<file path="src/rtl/ecl_trig_receiver.sv">
// Quad ECL trigger receiver: synchronise, edge-detect, stretch and count A..D, and watch the D true/complement pair.
// Optional macro TUBII_TRIG_COINC_EN adds a COINC output and a coincidence counter read as channel 4.
module ecl_trig_receiver #(
  parameter int CNT_W        = 16,
  parameter int STRETCH      = 4,
  parameter int FAULT_CYCLES = 3
) (
  input  logic             CLK,
  input  logic             RESET,
  input  logic [3:0]       TRIG_IN,
  input  logic             TRIG_D_N,
  input  logic             CLEAR,
  input  logic             RD_REQ,
`ifdef TUBII_TRIG_COINC_EN
  input  logic [2:0]       RD_SEL,
`else
  input  logic [1:0]       RD_SEL,
`endif
  output logic [3:0]       TRIG_OUT,
  output logic [CNT_W-1:0] RD_DATA,
  output logic             RD_VALID,
  output logic             DIFF_FAULT
`ifdef TUBII_TRIG_COINC_EN
  ,
  output logic             COINC
`endif
);

  localparam logic [7:0]       STRETCH_LD = 8'(STRETCH - 1);
  localparam logic [3:0]       FAULT_LIM  = 4'(FAULT_CYCLES);
  localparam logic [CNT_W-1:0] CNT_MAX    = {CNT_W{1'b1}};

  logic [3:0]       sync1_q, sync2_q, prev_q;
  logic             dn1_q, dn2_q;
  logic [3:0]       edge_w;
  logic [7:0]       timer_q [4];
  logic [7:0]       timer_d [4];
  logic [3:0]       trig_q, trig_d;
  logic [CNT_W-1:0] cnt_q [4];
  logic [CNT_W-1:0] cnt_d [4];
  logic [3:0]       mism_q, mism_d;
  logic             fault_q, fault_d;
  logic             rd_req_q;
  logic [CNT_W-1:0] cap_q, cap_d;
  logic [CNT_W-1:0] rd_mux;
  logic [CNT_W-1:0] rd_data_q, rd_data_d;
  logic             rd_valid_q;
`ifdef TUBII_TRIG_COINC_EN
  logic             coinc_q, coinc_d;
  logic [CNT_W-1:0] coinc_cnt_q, coinc_cnt_d;
`endif

  assign edge_w = sync2_q & ~prev_q;

  always_comb begin
    for (int i = 0; i < 4; i++) begin
      trig_d[i]  = 1'b0;
      timer_d[i] = timer_q[i];
      cnt_d[i]   = cnt_q[i];
      // A new edge always reloads, so overlapping pulses merge into one longer pulse.
      if (edge_w[i]) begin
        timer_d[i] = STRETCH_LD;
        trig_d[i]  = 1'b1;
      end else if (timer_q[i] != 8'd0) begin
        timer_d[i] = timer_q[i] - 8'd1;
        trig_d[i]  = 1'b1;
      end
      if (CLEAR) begin
        cnt_d[i] = '0;
      end else if (edge_w[i] && (cnt_q[i] != CNT_MAX)) begin
        cnt_d[i] = cnt_q[i] + CNT_W'(1);
      end
    end
  end

  always_comb begin
    mism_d  = mism_q;
    fault_d = fault_q;
    if (CLEAR) begin
      mism_d  = 4'd0;
      fault_d = 1'b0;
    end else begin
      if (sync2_q[3] == dn2_q) begin
        mism_d = (mism_q == FAULT_LIM) ? mism_q : mism_q + 4'd1;
      end else begin
        mism_d = 4'd0;
      end
      fault_d = fault_q | (mism_d == FAULT_LIM);
    end
  end

`ifdef TUBII_TRIG_COINC_EN
  always_comb begin
    coinc_d     = ($countones(edge_w) > 1);
    coinc_cnt_d = coinc_cnt_q;
    if (CLEAR) begin
      coinc_cnt_d = '0;
    end else if (coinc_d && (coinc_cnt_q != CNT_MAX)) begin
      coinc_cnt_d = coinc_cnt_q + CNT_W'(1);
    end
  end
`endif

  // Counter values are taken before this edge's increments; the result appears one edge later.
  always_comb begin
    rd_mux = '0;
`ifdef TUBII_TRIG_COINC_EN
    case (RD_SEL)
      3'd0, 3'd1, 3'd2, 3'd3: rd_mux = cnt_q[RD_SEL[1:0]];
      3'd4:                   rd_mux = coinc_cnt_q;
      default:                rd_mux = '0;
    endcase
`else
    rd_mux = cnt_q[RD_SEL];
`endif
    cap_d     = RD_REQ   ? rd_mux : cap_q;
    rd_data_d = rd_req_q ? cap_q  : rd_data_q;
  end

  always_ff @(posedge CLK or posedge RESET) begin
    if (RESET) begin
      sync1_q    <= 4'd0;
      sync2_q    <= 4'd0;
      prev_q     <= 4'd0;
      dn1_q      <= 1'b0;
      dn2_q      <= 1'b0;
      trig_q     <= 4'd0;
      mism_q     <= 4'd0;
      fault_q    <= 1'b0;
      rd_req_q   <= 1'b0;
      cap_q      <= '0;
      rd_data_q  <= '0;
      rd_valid_q <= 1'b0;
      for (int i = 0; i < 4; i++) begin
        timer_q[i] <= 8'd0;
        cnt_q[i]   <= '0;
      end
    end else begin
      sync1_q    <= TRIG_IN;
      sync2_q    <= sync1_q;
      prev_q     <= sync2_q;
      dn1_q      <= TRIG_D_N;
      dn2_q      <= dn1_q;
      trig_q     <= trig_d;
      mism_q     <= mism_d;
      fault_q    <= fault_d;
      rd_req_q   <= RD_REQ;
      cap_q      <= cap_d;
      rd_data_q  <= rd_data_d;
      rd_valid_q <= rd_req_q;
      for (int i = 0; i < 4; i++) begin
        timer_q[i] <= timer_d[i];
        cnt_q[i]   <= cnt_d[i];
      end
    end
  end

`ifdef TUBII_TRIG_COINC_EN
  always_ff @(posedge CLK or posedge RESET) begin
    if (RESET) begin
      coinc_q     <= 1'b0;
      coinc_cnt_q <= '0;
    end else begin
      coinc_q     <= coinc_d;
      coinc_cnt_q <= coinc_cnt_d;
    end
  end

  assign COINC = coinc_q;
`endif

  assign TRIG_OUT   = trig_q;
  assign RD_DATA    = rd_data_q;
  assign RD_VALID   = rd_valid_q;
  assign DIFF_FAULT = fault_q;

endmodule
</file>
<file path="config.mk">
export PLATFORM = asap7
export DESIGN_NAME = ecl_trig_receiver
export DESIGN_NICKNAME = d
export VERILOG_FILES = /design/src/rtl/ecl_trig_receiver.sv
export SDC_FILE = /design/constraint.sdc
export NUM_CORES = 1
export LEC_CHECK = 0
export BUFFER_PORTS_ARGS = -buffer_cell BUFx4_ASAP7_75t_R
export CAP_MARGIN = 20
export CELL_PAD_IN_SITES_DETAIL_PLACEMENT = 0
export CELL_PAD_IN_SITES_GLOBAL_PLACEMENT = 1
export CORE_ASPECT_RATIO = 0.6
export CORE_UTILIZATION = 38
export CORNER = TC
export CTS_BUF_LIST = BUFx4_ASAP7_75t_R
export CTS_CLUSTER_DIAMETER = 15
export DETAILED_ROUTE_END_ITERATION = 10
export PLACE_DENSITY = 0.64
export SYNTH_ARGS = -nofsm -noshare
export SYNTH_HDL_FRONTEND = slang
export SYNTH_SLANG_ARGS = --single-unit
</file>
<file path="constraint.sdc">
# times in ps, capacitances in fF
create_clock -name CLK -period 460 [get_ports CLK]
set_input_delay 23 -clock CLK [delete_from_list [all_inputs] [get_ports CLK]]
set_output_delay 23 -clock CLK [all_outputs]
set_load 2 [all_outputs]
</file>
After elaboration in Yosys (flattened, before gate mapping) --
Index checks and enable logic that the tools add are counted.
Storage, ports and cells: word-level logic and storage cells 89, flip-flop bits (word level) 153
Cells by class: add/sub/neg operators 9, order comparisons 1, mux-type cells 32, bitwise logic cells 4, equality and inequality tests 7, reduce and logical (&&, ||, !) cells 16
Operator list (count):
- two-way mux 16 bit | 10
- adder 16 x 1 -> 16 bit (second input constant) | 4
- two-way mux 8 bit | 8
- != test 16 bit (second input constant) | 4
- binary-select mux 16 bit (select 2 bit) | 1
- nonzero test 8 bit | 4
- subtractor 8 x 1 -> 8 bit (second input constant) | 4
- two-way mux 4 bit | 4
- nonzero test 2 bit | 8
- two-way mux 1 bit | 9
- == test 4 x 2 -> 1 bit (second input constant) | 2
- adder 4 x 1 -> 4 bit (second input constant) | 1
- bitwise AND 4 bit | 1
- logical AND 1 bit | 4
- NOT 4 bit | 1
- greater-or-equal comparator 3 bit (second input constant) | 1
- NOT 2 -> 3 bit | 1
- == test 1 bit | 1
- OR 1 bit | 1

Longest topological paths before layout --
Gate-level depths: netlist of the first run.
depth after elaboration 7, gate-level depth with buffers 7, mapped depth without buffers 5

Worst setup path before layout of the first run --
OpenSTA, ideal clock, no wires.
kind register -> register, start register cnt_q[0] in the netlist's numbering, end register cnt_q[11] in the netlist's numbering, stages on the path, launching flop included 6, clock period less this slack 307.9 ps, slack 152.1 ps, data arrival time 289.1 ps, library setup time 18.8 ps, path through DFFASRHQNx1 -> OR5x1 -> OR3x1 -> OR5x1 -> XOR2x2 -> AND2x2
On the way: word-level cells in the longest chain between the ends 3
RTL lines:
- from (decl) | RTL line 39 | logic [CNT_W-1:0] cnt_q [4];
- from (signal, indexed assignment) | RTL line 153 | cnt_q[i] <= cnt_d[i];
- adder 16 x 1 -> 16 bit / != test 16 bit (equally long branches) | RTL line 71, 70
- two-way mux 16 bit / logical AND 1 bit (equally long branches) | RTL line 70 | end else if (edge_w[i] && (cnt_q[i] != CNT_MAX)) begin
- two-way mux 16 bit / nonzero test 2 bit (equally long branches)
Several ways; a longest one is shown, not always the timed one. The select of a mux whose other input is x is not followed. A chain may end at the register's enable or synchronous reset.

Final worst setup path of the first run --
start register cnt_q[16] in the netlist's numbering, end register cnt_q[27] in the netlist's numbering
The elaborated chain is that of the path after synthesis.

==> results of run 1 <==
worst max-delay path, delay by kind of cell, from the launching register on:
kind,cells,cell delay (ps)
compound gates,1,17
simple gates,4,215
flops,1,86
placed cells by master, fill, tap and decap left out, drive strengths merged, types with 20 or more instances in the layout:
master | synthesis | routed
OAI21 | 24 | 24
XNOR2 | 20 | 20
INV | 86 | 99
AND3 | 40 | 40
AO21 | 43 | 43
NAND2 | 67 | 67
DFFASRHQN | 153 | 153
OA21 | 39 | 39
OA211 | 40 | 40
AND2 | 57 | 57
NOR2 | 32 | 32
TIEHI | 1 | 153
OR4 | 21 | 21
OR3 | 29 | 29
BUF | 28 | 84
state kept, by name (all words and copies together) (netlist names):
| signal | flops |
|---|---|
| DIFF_FAULT | 1 |
| prev_q | 4 |
| sync1_q | 4 |
| mism_q | 4 |
| dn1_q | 1 |
| RD_DATA | 16 |
| TRIG_OUT | 4 |
| rd_req_q | 1 |
| dn2_q | 1 |
| sync2_q | 4 |
| timer_q | 32 |
| cap_q | 16 |
| cnt_q | 64 |
| RD_VALID | 1 |
layout make-up:
class                      count  area, µm²  area share (%)
tie                          153       6.69            5.16
sequential                   153       58.0            44.7
multi-input combinational    485       49.6            38.2
clock buffer                  19       1.94            1.49
timing repair buffer          65       5.86            4.52
clock inverter                13       1.02           0.787
inverter                      86       3.81            2.93
tap                           98       2.86            2.20
metrics by stage:
| step | instance area [µm²] | utilization [%] |
|---|---|---|
| after floorplan | 120 | - |
| after global placement | 125 | 42.4 |
| after detailed placement | 125 | 42.4 |
| after CTS | 130 | 44.1 |
| after global routing | 130 | 44.1 |
| final | 130 | 44.1 |
metal layers:
metal,share of wire [%],vias to the layer above,track usage (%)
M7,0,-,0
M6,0,0,0
M3,42,287,11.9
M1,-,2802,-
M4,7.1,37,2.61
M2,49,4345,20.0
M5,1.7,0,1.36
logic make-up after synthesis:
family / Yosys count
XOR/XNOR: 31
buffers and inverters: 114
AO/OA/AOI/OAI: 171
flip-flops: 153
AND/OR/NAND/NOR: 283
other: 1
power by group through the flow:
stage,registers (µW),clock network [µW],logic (µW)
2_1_floorplan,358,0,173
3_3_place_gp,361,0,202
3_5_place_dp,361,0,202
4_1_cts,353,240,206
5_1_grt,356,251,217
6_report,353,232,205
repair_timing:
action / 4_1_cts / 5_1_grt
hold buffers: 27 / 1
gates resized for setup: 0 / 0
hold endpoints to repair: 56 / 18
endpoints found under the setup margin: 0 / 0
setup buffers: 0 / 0
final timing paths:
| path | from | slack, ps | to | cells past startpoint |
|---|---|---|---|---|
| hold reg to reg | sync1_q[2] | 45 | sync2_q[2] | 1 |
| hold / removal | RESET | 7 | mism_q[2] | 4 |
| max in group asynchronous | RESET | 294 | timer_q[28] | 5 |
| setup reg to reg | cnt_q[16] | 122 | cnt_q[27] | 5 |
| min in group CLK | CLEAR | 8 | cnt_q[6] | 5 |
| setup / recovery | cnt_q[16] | 122 | cnt_q[27] | 5 |
==> metrics.csv, run 1 <==
stage,metric,value,unit
synthesis,synth_cell_types,29,
die,die_w,24.3,µm
synthesis,synth_warnings,1,
placed_design,hpwl,1490,µm
synthesis,synthCells,753,
synthesis,synthAdderAreaFrac,0,%
cts,cts.path.max_buffers,2,
synthesis,async_flop_share,100,%
pwr,power.leakage,0.0860,µW
cts,clkTransAtPathRegs,26,ps
pwr,p_per_area,6100,mW/mm²
detailed_routing,wirelength,2150,µm
detailed_routing,antenna_left,0,
synthesis,post-synth-top-area-cell,DFFASRHQNx1,
sta,layout_setup_ws,122,ps
worst_setup_path,required,520,ps
cts,root_buffer,BUFx4,
synthesis,ys_top_cells_by_count,"DFFASRHQNx1, INVx1, NAND2x1",
synthesis,synthSimpleGateAreaFrac,23.0,%
die,core_area,294,µm²
detailed_routing,m3WireLength,904,µm
layout,fill_cells,1558,
cts,cts.sinks,153,
synthesis,yosysMostFrequentCell,DFFASRHQNx1,
die,core.rowCount,49,
global_routing,grt_pass1_vias,6454,
sta,setup_violations,0,
layout,area_growth,14.3,%
pwr,switching_share,35.1,%
pwr,power.switching,278,µW
layout,drive_gt1_share,28.6,%
worst_setup_path,crit_type,reg2reg,
detailed_routing,wl_per_cell,2.00,µm
synthesis,synth_comb_area_leader,simple AND/OR/NAND/NOR gates,
die,start_util,38.6,%
sta,finalHoldViolations,0,
synthesis,synth.avg_cell_area,0.151,µm²
worst_setup_path,cpPeakStageDelay,86,ps
sta,slew_headroom,17.0,%
worst_setup_path,arrival,398,ps
layout,antenna_cells,0,
layout,finalNetCount,972,
placed_design,numPortBuffers,32,
worst_setup_path,start_kind,flop,
sta,timing.hold.ws,7.45,ps
die,die_area,374,µm²
cts,cts_tree,done,
detailed_routing,via_per_inst,6.97,
global_routing,grt_max_degree,84,
worst_setup_path,crit_chain,OR4x2 -> OR4x1 -> OR5x1 -> OAI21x1 -> AND3x2,
cts,clock_latency,79,ps
sta,post-route-period-util,73.5,%
sta,slew_violations,0,
synthesis,ys_seq_area_share,51.1,%
synthesis,synth_top_area_share,51.1,%
worst_setup_path,cp_max_fo,6,
die,ios,33,
synthesis,ys.flop_type,DFFASRHQNx1,
synthesis,synth_xor_area_share,4.41,%
detailed_routing,drt_iter0_markers,172,
outcome,status,finished clean,
sta,tns,0,ps
sta,skew,5.73,ps
layout,final_cells,1072,
placed_design,gp_congestion,0.556,
pwr,ir_drop,2.33,mV
run,cap_violations,0,
worst_hold_path,worstHoldPathType,in2async,
die,dieHeight,15.4,µm
pwr,pwr-share-comb,26.0,%
synthesis,synth_compound_area_share,16.3,%
detailed_routing,drtPass1Iterations,3,
sta,period_needed,338,ps
global_routing,grtUsageTotal,7.26,%
sta,grt_setup_unrepaired,no,
worst_setup_path,end_kind,flop,
detailed_routing,route.detailed.drc,0,
detailed_routing,wirelength_m2,1060,µm
synthesis,ys_seq_elements,153,
pwr,seqPwrFrac,44.6,%
synthesis,syn_area,113,µm²
sta,fmax,2.96,GHz
global_routing,grt_pass1_wl,3370,µm
cts,cts_max_level,4,
worst_setup_path,crit_slowest_cell,DFFASRHQNx1,
sta,worst_slew_pin_slew,266,ps
detailed_routing,via_count,7471,
pwr,total_power,791,µW
pwr,p_int,513,µW
synthesis,ys_top_cells_by_area,"DFFASRHQNx1, NAND2x1, AND2x2, OA211x2, OA21x2",
global_routing,grt_overflow,0,
detailed_routing,wl_m4,152,µm
pwr,clockPowerShare,29.4,%
placed_design,place_inst,1012,
cts,numCtsBuffers,17,
placed_design,place_ws,129,ps
(Power assumes the default switching activity.)
==> run 2: changes to the inputs <==
==> constraint.sdc (replaced) <==
# times in ps, capacitances in fF
create_clock -name CLK -period 330 [get_ports CLK]
set_input_delay 16.5 -clock CLK [delete_from_list [all_inputs] [get_ports CLK]]
set_output_delay 16.5 -clock CLK [all_outputs]
set_load 2 [all_outputs]
==> run 2 against run 1 <==
- wire length increased by 3.4%
- non-clock buffer count up 45
- combinational power increased by 42%
- total power up 39%
- clock power is 37% higher
- global-route usage rose by 0.29 points
- largest cell class unchanged
- highest routed layer unchanged
==> metrics.csv, run 2 (synthesized netlist as in run 1, its figures left out) <==
stage,metric,value,unit,change
die,dieHeight,15.4,µm,unchanged
cts,clkTransAtPathRegs,26,ps,about the same
worst_setup_path,crit_slowest_cell,OR5x1,,
cts,root_buffer,BUFx4,,
detailed_routing,drtPass1Iterations,4,,+1
detailed_routing,route.detailed.drc,0,,unchanged
layout,post-route-util,45.5,%,+1.4 points
layout,top_regs,"cnt_q x64, timer_q x32",,
pwr,power.leakage,0.0947,µW,+10%
placed_design,gp_congestion,0.570,,+2.6%
worst_setup_path,end_kind,flop,,
worst_setup_path,cpPeakStageDelay,65,ps,-21 ps
global_routing,grt_overflow,0,,unchanged
pwr,power.switching,387,µW,+39%
worst_setup_path,crit_top_cell,OR5x1,,
cts,ctsResizeCount,0,,unchanged
cts,clock_latency,79,ps,about the same
sta,worst_slew_pin_slew,139,ps,-127 ps
die,ios,33,,unchanged
cts,cts.path.max_buffers,2,,unchanged
die,core.rowCount,49,,unchanged
layout,fill_cells,1596,,+2.4%
pwr,clockPowerShare,28.8,%,-0.6 points
sta,period_needed,308,ps,-29.7 ps
die,core_area,294,µm²,unchanged
worst_setup_path,r2r_setup_slack,22,ps,-100 ps
pwr,pwr-share-comb,26.6,%,+0.6 points
global_routing,grt_pass1_wl,3480,µm,+3.3%
cts,hold_buffers,29,,+7.4%
global_routing,top_usage_layer,M2,,
worst_setup_path,required,391,ps,-129 ps
global_routing,grt_use_m4,2.59,%,-0.021 points
cts,cts_tree,done,,
placed_design,hpwl,1600,µm,+7.6%
detailed_routing,wirelength,2220,µm,+3.4%
cts,numCtsBuffers,17,,unchanged
worst_setup_path,start_kind,flop,,
worst_setup_path,arrival,369,ps,-29 ps
die,die_area,374,µm²,unchanged
global_routing,grt_pass1_vias,6624,,+2.6%
pwr,p_int,713,µW,+39%
outcome,status,finished clean,,
detailed_routing,drt_iter0_markers,244,,+42%
placed_design,place_ws,29.8,ps,-99.3 ps
sta,slew_headroom,56.7,%,+40 points
cts,cts_setup_buffers,0,,unchanged
pwr,ir_drop,2.77,mV,+19%
global_routing,grt_max_degree,48,,-43%
layout,final_cells,1117,,+4.2%
pwr,p_per_area,8220,mW/mm²,+35%
sta,layout_setup_ws,21.5,ps,-100 ps
worst_hold_path,worstHoldPathType,in2async,,
run,cap_violations,0,,unchanged
detailed_routing,via_count,7719,,+3.3%
layout,drive_gt1_share,31.8,%,+3.2 points
sta,tns,0,ps,unchanged
die,start_util,38.6,%,unchanged
placed_design,place_inst,1055,,+4.2%
worst_setup_path,crit_type,reg2reg,,
layout,largest_reg_flops,64,,unchanged
global_routing,grtUsageTotal,7.55,%,+0.29 points
pwr,switching_share,35.1,%,about the same
global_routing,m2_usage,21.7,%,+1.6 points
die,die_w,24.3,µm,unchanged
sta,finalHoldViolations,0,,unchanged
layout,antenna_cells,0,,unchanged
sta,setup_violations,0,,unchanged
detailed_routing,antenna_left,0,,unchanged
sta,post-route-period-util,93.5,%,+20 points
layout,final_cell_mix,"DFFASRHQNx1, TIEHIx1, INVx1",,
worst_setup_path,crit_chain,OR5x1 -> OR3x1 -> OR5x1 -> XOR2x2 -> AND2x2,,
pwr,total_power,1100,µW,+39%
cts,cts.sinks,153,,unchanged
layout,top_register,cnt_q,,
sta,skew,6.24,ps,+0.501 ps
global_routing,grtUsagem3,11.8,%,-0.10 points
cts,cts_max_level,4,,unchanged
pwr,seqPwrFrac,44.6,%,about the same
placed_design,numPortBuffers,32,,unchanged
detailed_routing,via_per_inst,6.91,,-0.84%
sta,grt_setup_unrepaired,no,,
detailed_routing,wl_per_cell,1.99,µm,-0.72%
layout,finalNetCount,1017,,+4.6%
sta,fmax,3.24,GHz,+9.6%
worst_setup_path,cp_max_fo,6,,unchanged
layout,area_growth,17.9,%,
sta,slew_violations,0,,unchanged
-- run 2: path summary, 6_finish.rpt --
path / from / end / cells past startpoint
min in group CLK: RD_REQ / rd_req_q / 4
worst max-delay path: cnt_q[7] / cnt_q[11] / 5
worst min-delay path: RESET / cnt_q[10] / 5
max in group asynchronous: RESET / RD_DATA[15] / 5
worst min register to register: sync1_q[0] / sync2_q[0] / 1
worst max register to register: cnt_q[7] / cnt_q[11] / 5
-- run 2: per-stage QoR --
stage	instance area, µm²	hold WS (ps)
after floorplan	120	6.12
after global placement	129	29.0
after detailed placement	129	29.1
after CTS	134	2.81
after global routing	134	0.878
final	134	4.99
-- run 2: layout make-up --
| type | instances | area (µm²) | area share (%) |
|---|---|---|---|
| inverter | 86 | 3.81 | 2.84 |
| sequential | 153 | 58.0 | 43.4 |
| clock buffer | 18 | 1.84 | 1.37 |
| tap | 98 | 2.86 | 2.14 |
| clock inverter | 14 | 1.04 | 0.774 |
| timing repair buffer | 110 | 10.0 | 7.48 |
| tie | 153 | 6.69 | 5.00 |
| multi-input combinational | 485 | 49.6 | 37.0 |
-- run 2: critical path, delay by kind of cell (launching register included) --
kind	cells	cell delay [ps]
and+or+nand+nor	4	189
DFF	1	65
xor gates and xnor gates	1	36
-- run 2: layer usage --
layer,wire length [µm],vias to the layer above,part of all wire [%]
M7,0,-,0
M6,0,0,0
M5,36,0,1.6
M4,171,35,7.7
M3,899,340,40
M2,1120,4455,50
M1,-,2889,-
-- run 2: power groups by stage --
stage / Sequential [µW] / Combinational (µW) / Clock, µW
4_1_cts: 490 / 294 / 326
6_report: 490 / 292 / 317
2_1_floorplan: 498 / 242 / 0
5_1_grt: 494 / 309 / 344
3_5_place_dp: 502 / 288 / 0
3_3_place_gp: 503 / 286 / 0
==> run 3: changes to the inputs <==
==> config.mk (replaced) <==
export PLATFORM = asap7
export DESIGN_NAME = ecl_trig_receiver
export DESIGN_NICKNAME = d
export VERILOG_FILES = /design/src/rtl/ecl_trig_receiver.sv
export SDC_FILE = /design/constraint.sdc
export NUM_CORES = 1
export LEC_CHECK = 0
export BUFFER_PORTS_ARGS = -buffer_cell BUFx4_ASAP7_75t_R
export CAP_MARGIN = 20
export CORE_ASPECT_RATIO = 1.75
export CORE_UTILIZATION = 38
export CORNER = TC
export CTS_BUF_LIST = BUFx4_ASAP7_75t_R
export CTS_CLUSTER_DIAMETER = 15
export DETAILED_ROUTE_END_ITERATION = 10
export PLACE_DENSITY = 0.56
export SYNTH_ARGS = -nofsm -noshare
export SYNTH_HDL_FRONTEND = slang
export SYNTH_SLANG_ARGS = --single-unit
==> constraint.sdc (replaced) <==
# times in ps, capacitances in fF
create_clock -name CLK -period 330 [get_ports CLK]
set_input_delay 33 -clock CLK [delete_from_list [all_inputs] [get_ports CLK]]
set_output_delay 33 -clock CLK [all_outputs]
set_load 2 [all_outputs]
==> run 3 against run 2 <==
- combinational power about the same
- global-route usage down 0.35 points
- via count fell by 3.7%
- worst setup slack improved by 2.2 ps
- hold slack better by 2.9 ps
- clock skew grew 0.48 ps
- total power decreased by 0.60%
- highest routed layer unchanged
- sequential share of layout area decreased by 0.31 points
==> metrics.csv, run 3 (synthesized netlist as in run 1, its figures left out) <==
stage,metric,value,unit,change
outcome,status,finished clean,,
worst_setup_path,cp_max_fo,7,,+1
worst_setup_path,start_kind,flop,,
cts,clkTransAtPathRegs,24,ps,-2 ps
sta,post-route-period-util,92.8,%,-0.68 points
layout,antenna_cells,0,,unchanged
layout,finalNetCount,1007,,-0.98%
pwr,total_power,1090,µW,-0.60%
sta,period_needed,306,ps,-2.23 ps
sta,skew,6.71,ps,+0.477 ps
detailed_routing,m3WireLength,1210,µm,+35%
detailed_routing,wl_per_cell,1.80,µm,-9.5%
detailed_routing,wirelength,2120,µm,-4.7%
placed_design,place_inst,1121,,+6.3%
layout,drive_gt1_share,31.1,%,-0.74 points
global_routing,grt_pass1_wl,3440,µm,-1.3%
die,core_area,295,µm²,+0.28%
layout,fill_cells,1613,,+1.1%
layout,final_cell_mix,"DFFASRHQNx1, TIEHIx1, INVx1",,
cts,numCtsBuffers,17,,unchanged
die,core.rowCount,84,,+71%
layout,register_area,58.0,µm²,unchanged
sta,finalHoldViolations,0,,unchanged
worst_hold_path,worstHoldPathType,in2reg,,
pwr,power.leakage,0.0931,µW,-1.7%
layout,top_register,cnt_q,,
worst_setup_path,arrival,367,ps,-2 ps
cts,cts_max_level,4,,unchanged
sta,setup_violations,0,,unchanged
detailed_routing,antenna_left,0,,unchanged
placed_design,gp_congestion,0.537,,-5.8%
global_routing,grtUsageTotal,7.20,%,-0.35 points
detailed_routing,via_count,7431,,-3.7%
die,die_w,15.1,µm,-38%
detailed_routing,wirelength_m2,757,µm,-32%
run,cap_violations,0,,unchanged
sta,slew_headroom,44.0,%,-13 points
layout,largest_reg_flops,64,,unchanged
sta,tns,0,ps,unchanged
layout,post-route-util,45.7,%,+0.21 points
detailed_routing,drt_iter0_markers,178,,-27%
placed_design,hpwl,1540,µm,-4.0%
cts,cts_setup_buffers,0,,unchanged
die,ios,33,,unchanged
sta,worst_slew_pin_slew,179,ps,+40.6 ps
die,dieHeight,24.9,µm,+62%
worst_setup_path,crit_type,reg2reg,,
worst_setup_path,end_kind,flop,,
worst_setup_path,required,391,ps,about the same
global_routing,grt_overflow,0,,unchanged
layout,multiInputGateArea,49.6,µm²,unchanged
layout,area_growth,18.8,%,
placed_design,numPortBuffers,32,,unchanged
cts,cts.sinks,153,,unchanged
sta,grt_setup_unrepaired,no,,
detailed_routing,wl_m4,110,µm,-36%
sta,slew_violations,0,,unchanged
pwr,p_per_area,8120,mW/mm²,-1.3%
detailed_routing,drtPass1Iterations,4,,unchanged
cts,clock_latency,79,ps,about the same
cts,cts_tree,done,,
global_routing,grt_pass1_vias,7009,,+5.8%
cts,ctsResizeCount,0,,unchanged
detailed_routing,route.detailed.drc,0,,unchanged
detailed_routing,via_per_inst,6.32,,-8.6%
die,start_util,38.4,%,-0.11 points
layout,final_cells,1176,,+5.3%
pwr,ir_drop,2.66,mV,-3.9%
sta,fmax,3.27,GHz,+0.73%
cts,root_buffer,BUFx4,,
global_routing,grt_max_degree,69,,+44%
layout,top_regs,"cnt_q x64, timer_q x32",,
cts,cts.path.max_buffers,2,,unchanged
die,die_area,374,µm²,+0.12%
[run 3: cell types whose count changed in the layout (fill, tap and decap cells not counted), sizes merged]
cell,change
BUF,-7
INV,-4
[run 3: final cells by class]
cell class              count  share of cell area (%)
multi-input cells         485                    36.8
tie cells                 153                    4.97
inverters                  86                    2.82
clock buffers              21                    1.59
clock inverters            10                   0.508
well taps                 168                    3.64
flip-flops and latches    153                    43.0
repair buffers            100                    6.66
[run 3: stage by stage]
stage	hold slack, ps	area [µm²]	setup slack, ps
final	7.93	135	23.8
after global routing	0.248	135	17.6
after CTS	2.87	135	22.6
after detailed placement	45.5	130	27.9
after global placement	45.5	130	29.9
after floorplan	22.6	120	22.1
[run 3: worst paths after layout]
path	start	end	slack, ps	depth (start not counted)
max	cnt_q[49]	cnt_q[60]	24	5
min	RD_REQ	rd_req_q	8	3
max reg2reg	cnt_q[49]	cnt_q[60]	24	5
min reg2reg	sync1_q[0]	sync2_q[0]	44	1
min in group asynchronous	RESET	RD_DATA[13]	18	5
max in group asynchronous	RESET	timer_q[13]	195	6
[run 3: worst max-delay path, cell delays in order (launching register included)]
cell and delay (ps):
DFFASRHQNx1 74, OR4x1 46, OR4x1 59, OR4x1 54, XOR2x2 38, AND2x2 19
[run 3: repair_timing]
item                                    CTS  global route
endpoints found under the setup margin    0             0
hold endpoints to repair                 48             0
hold buffers                             24             0
[run 3: metal layers]
layer  vias to the layer above  part of all wire [%]  track usage (%)
M6                           0                     0                0
M5                           0                   1.8             2.07
M4                          27                   5.2             1.86
M1                        2868                     -                -
M3                         217                    57             16.6
M7                           -                     0                0
M2                        4319                    36             14.2
[run 3: power by group]
group / total, µW / switching (µW) / internal (µW) / leakage, µW
Sequential: 490 / 44.0 / 446 / 0.0243
Combinational: 289 / 137 / 152 / 0.0656
Clock: 314 / 191 / 123 / 0.00320
Total: 1090 / 372 / 722 / 0.0931
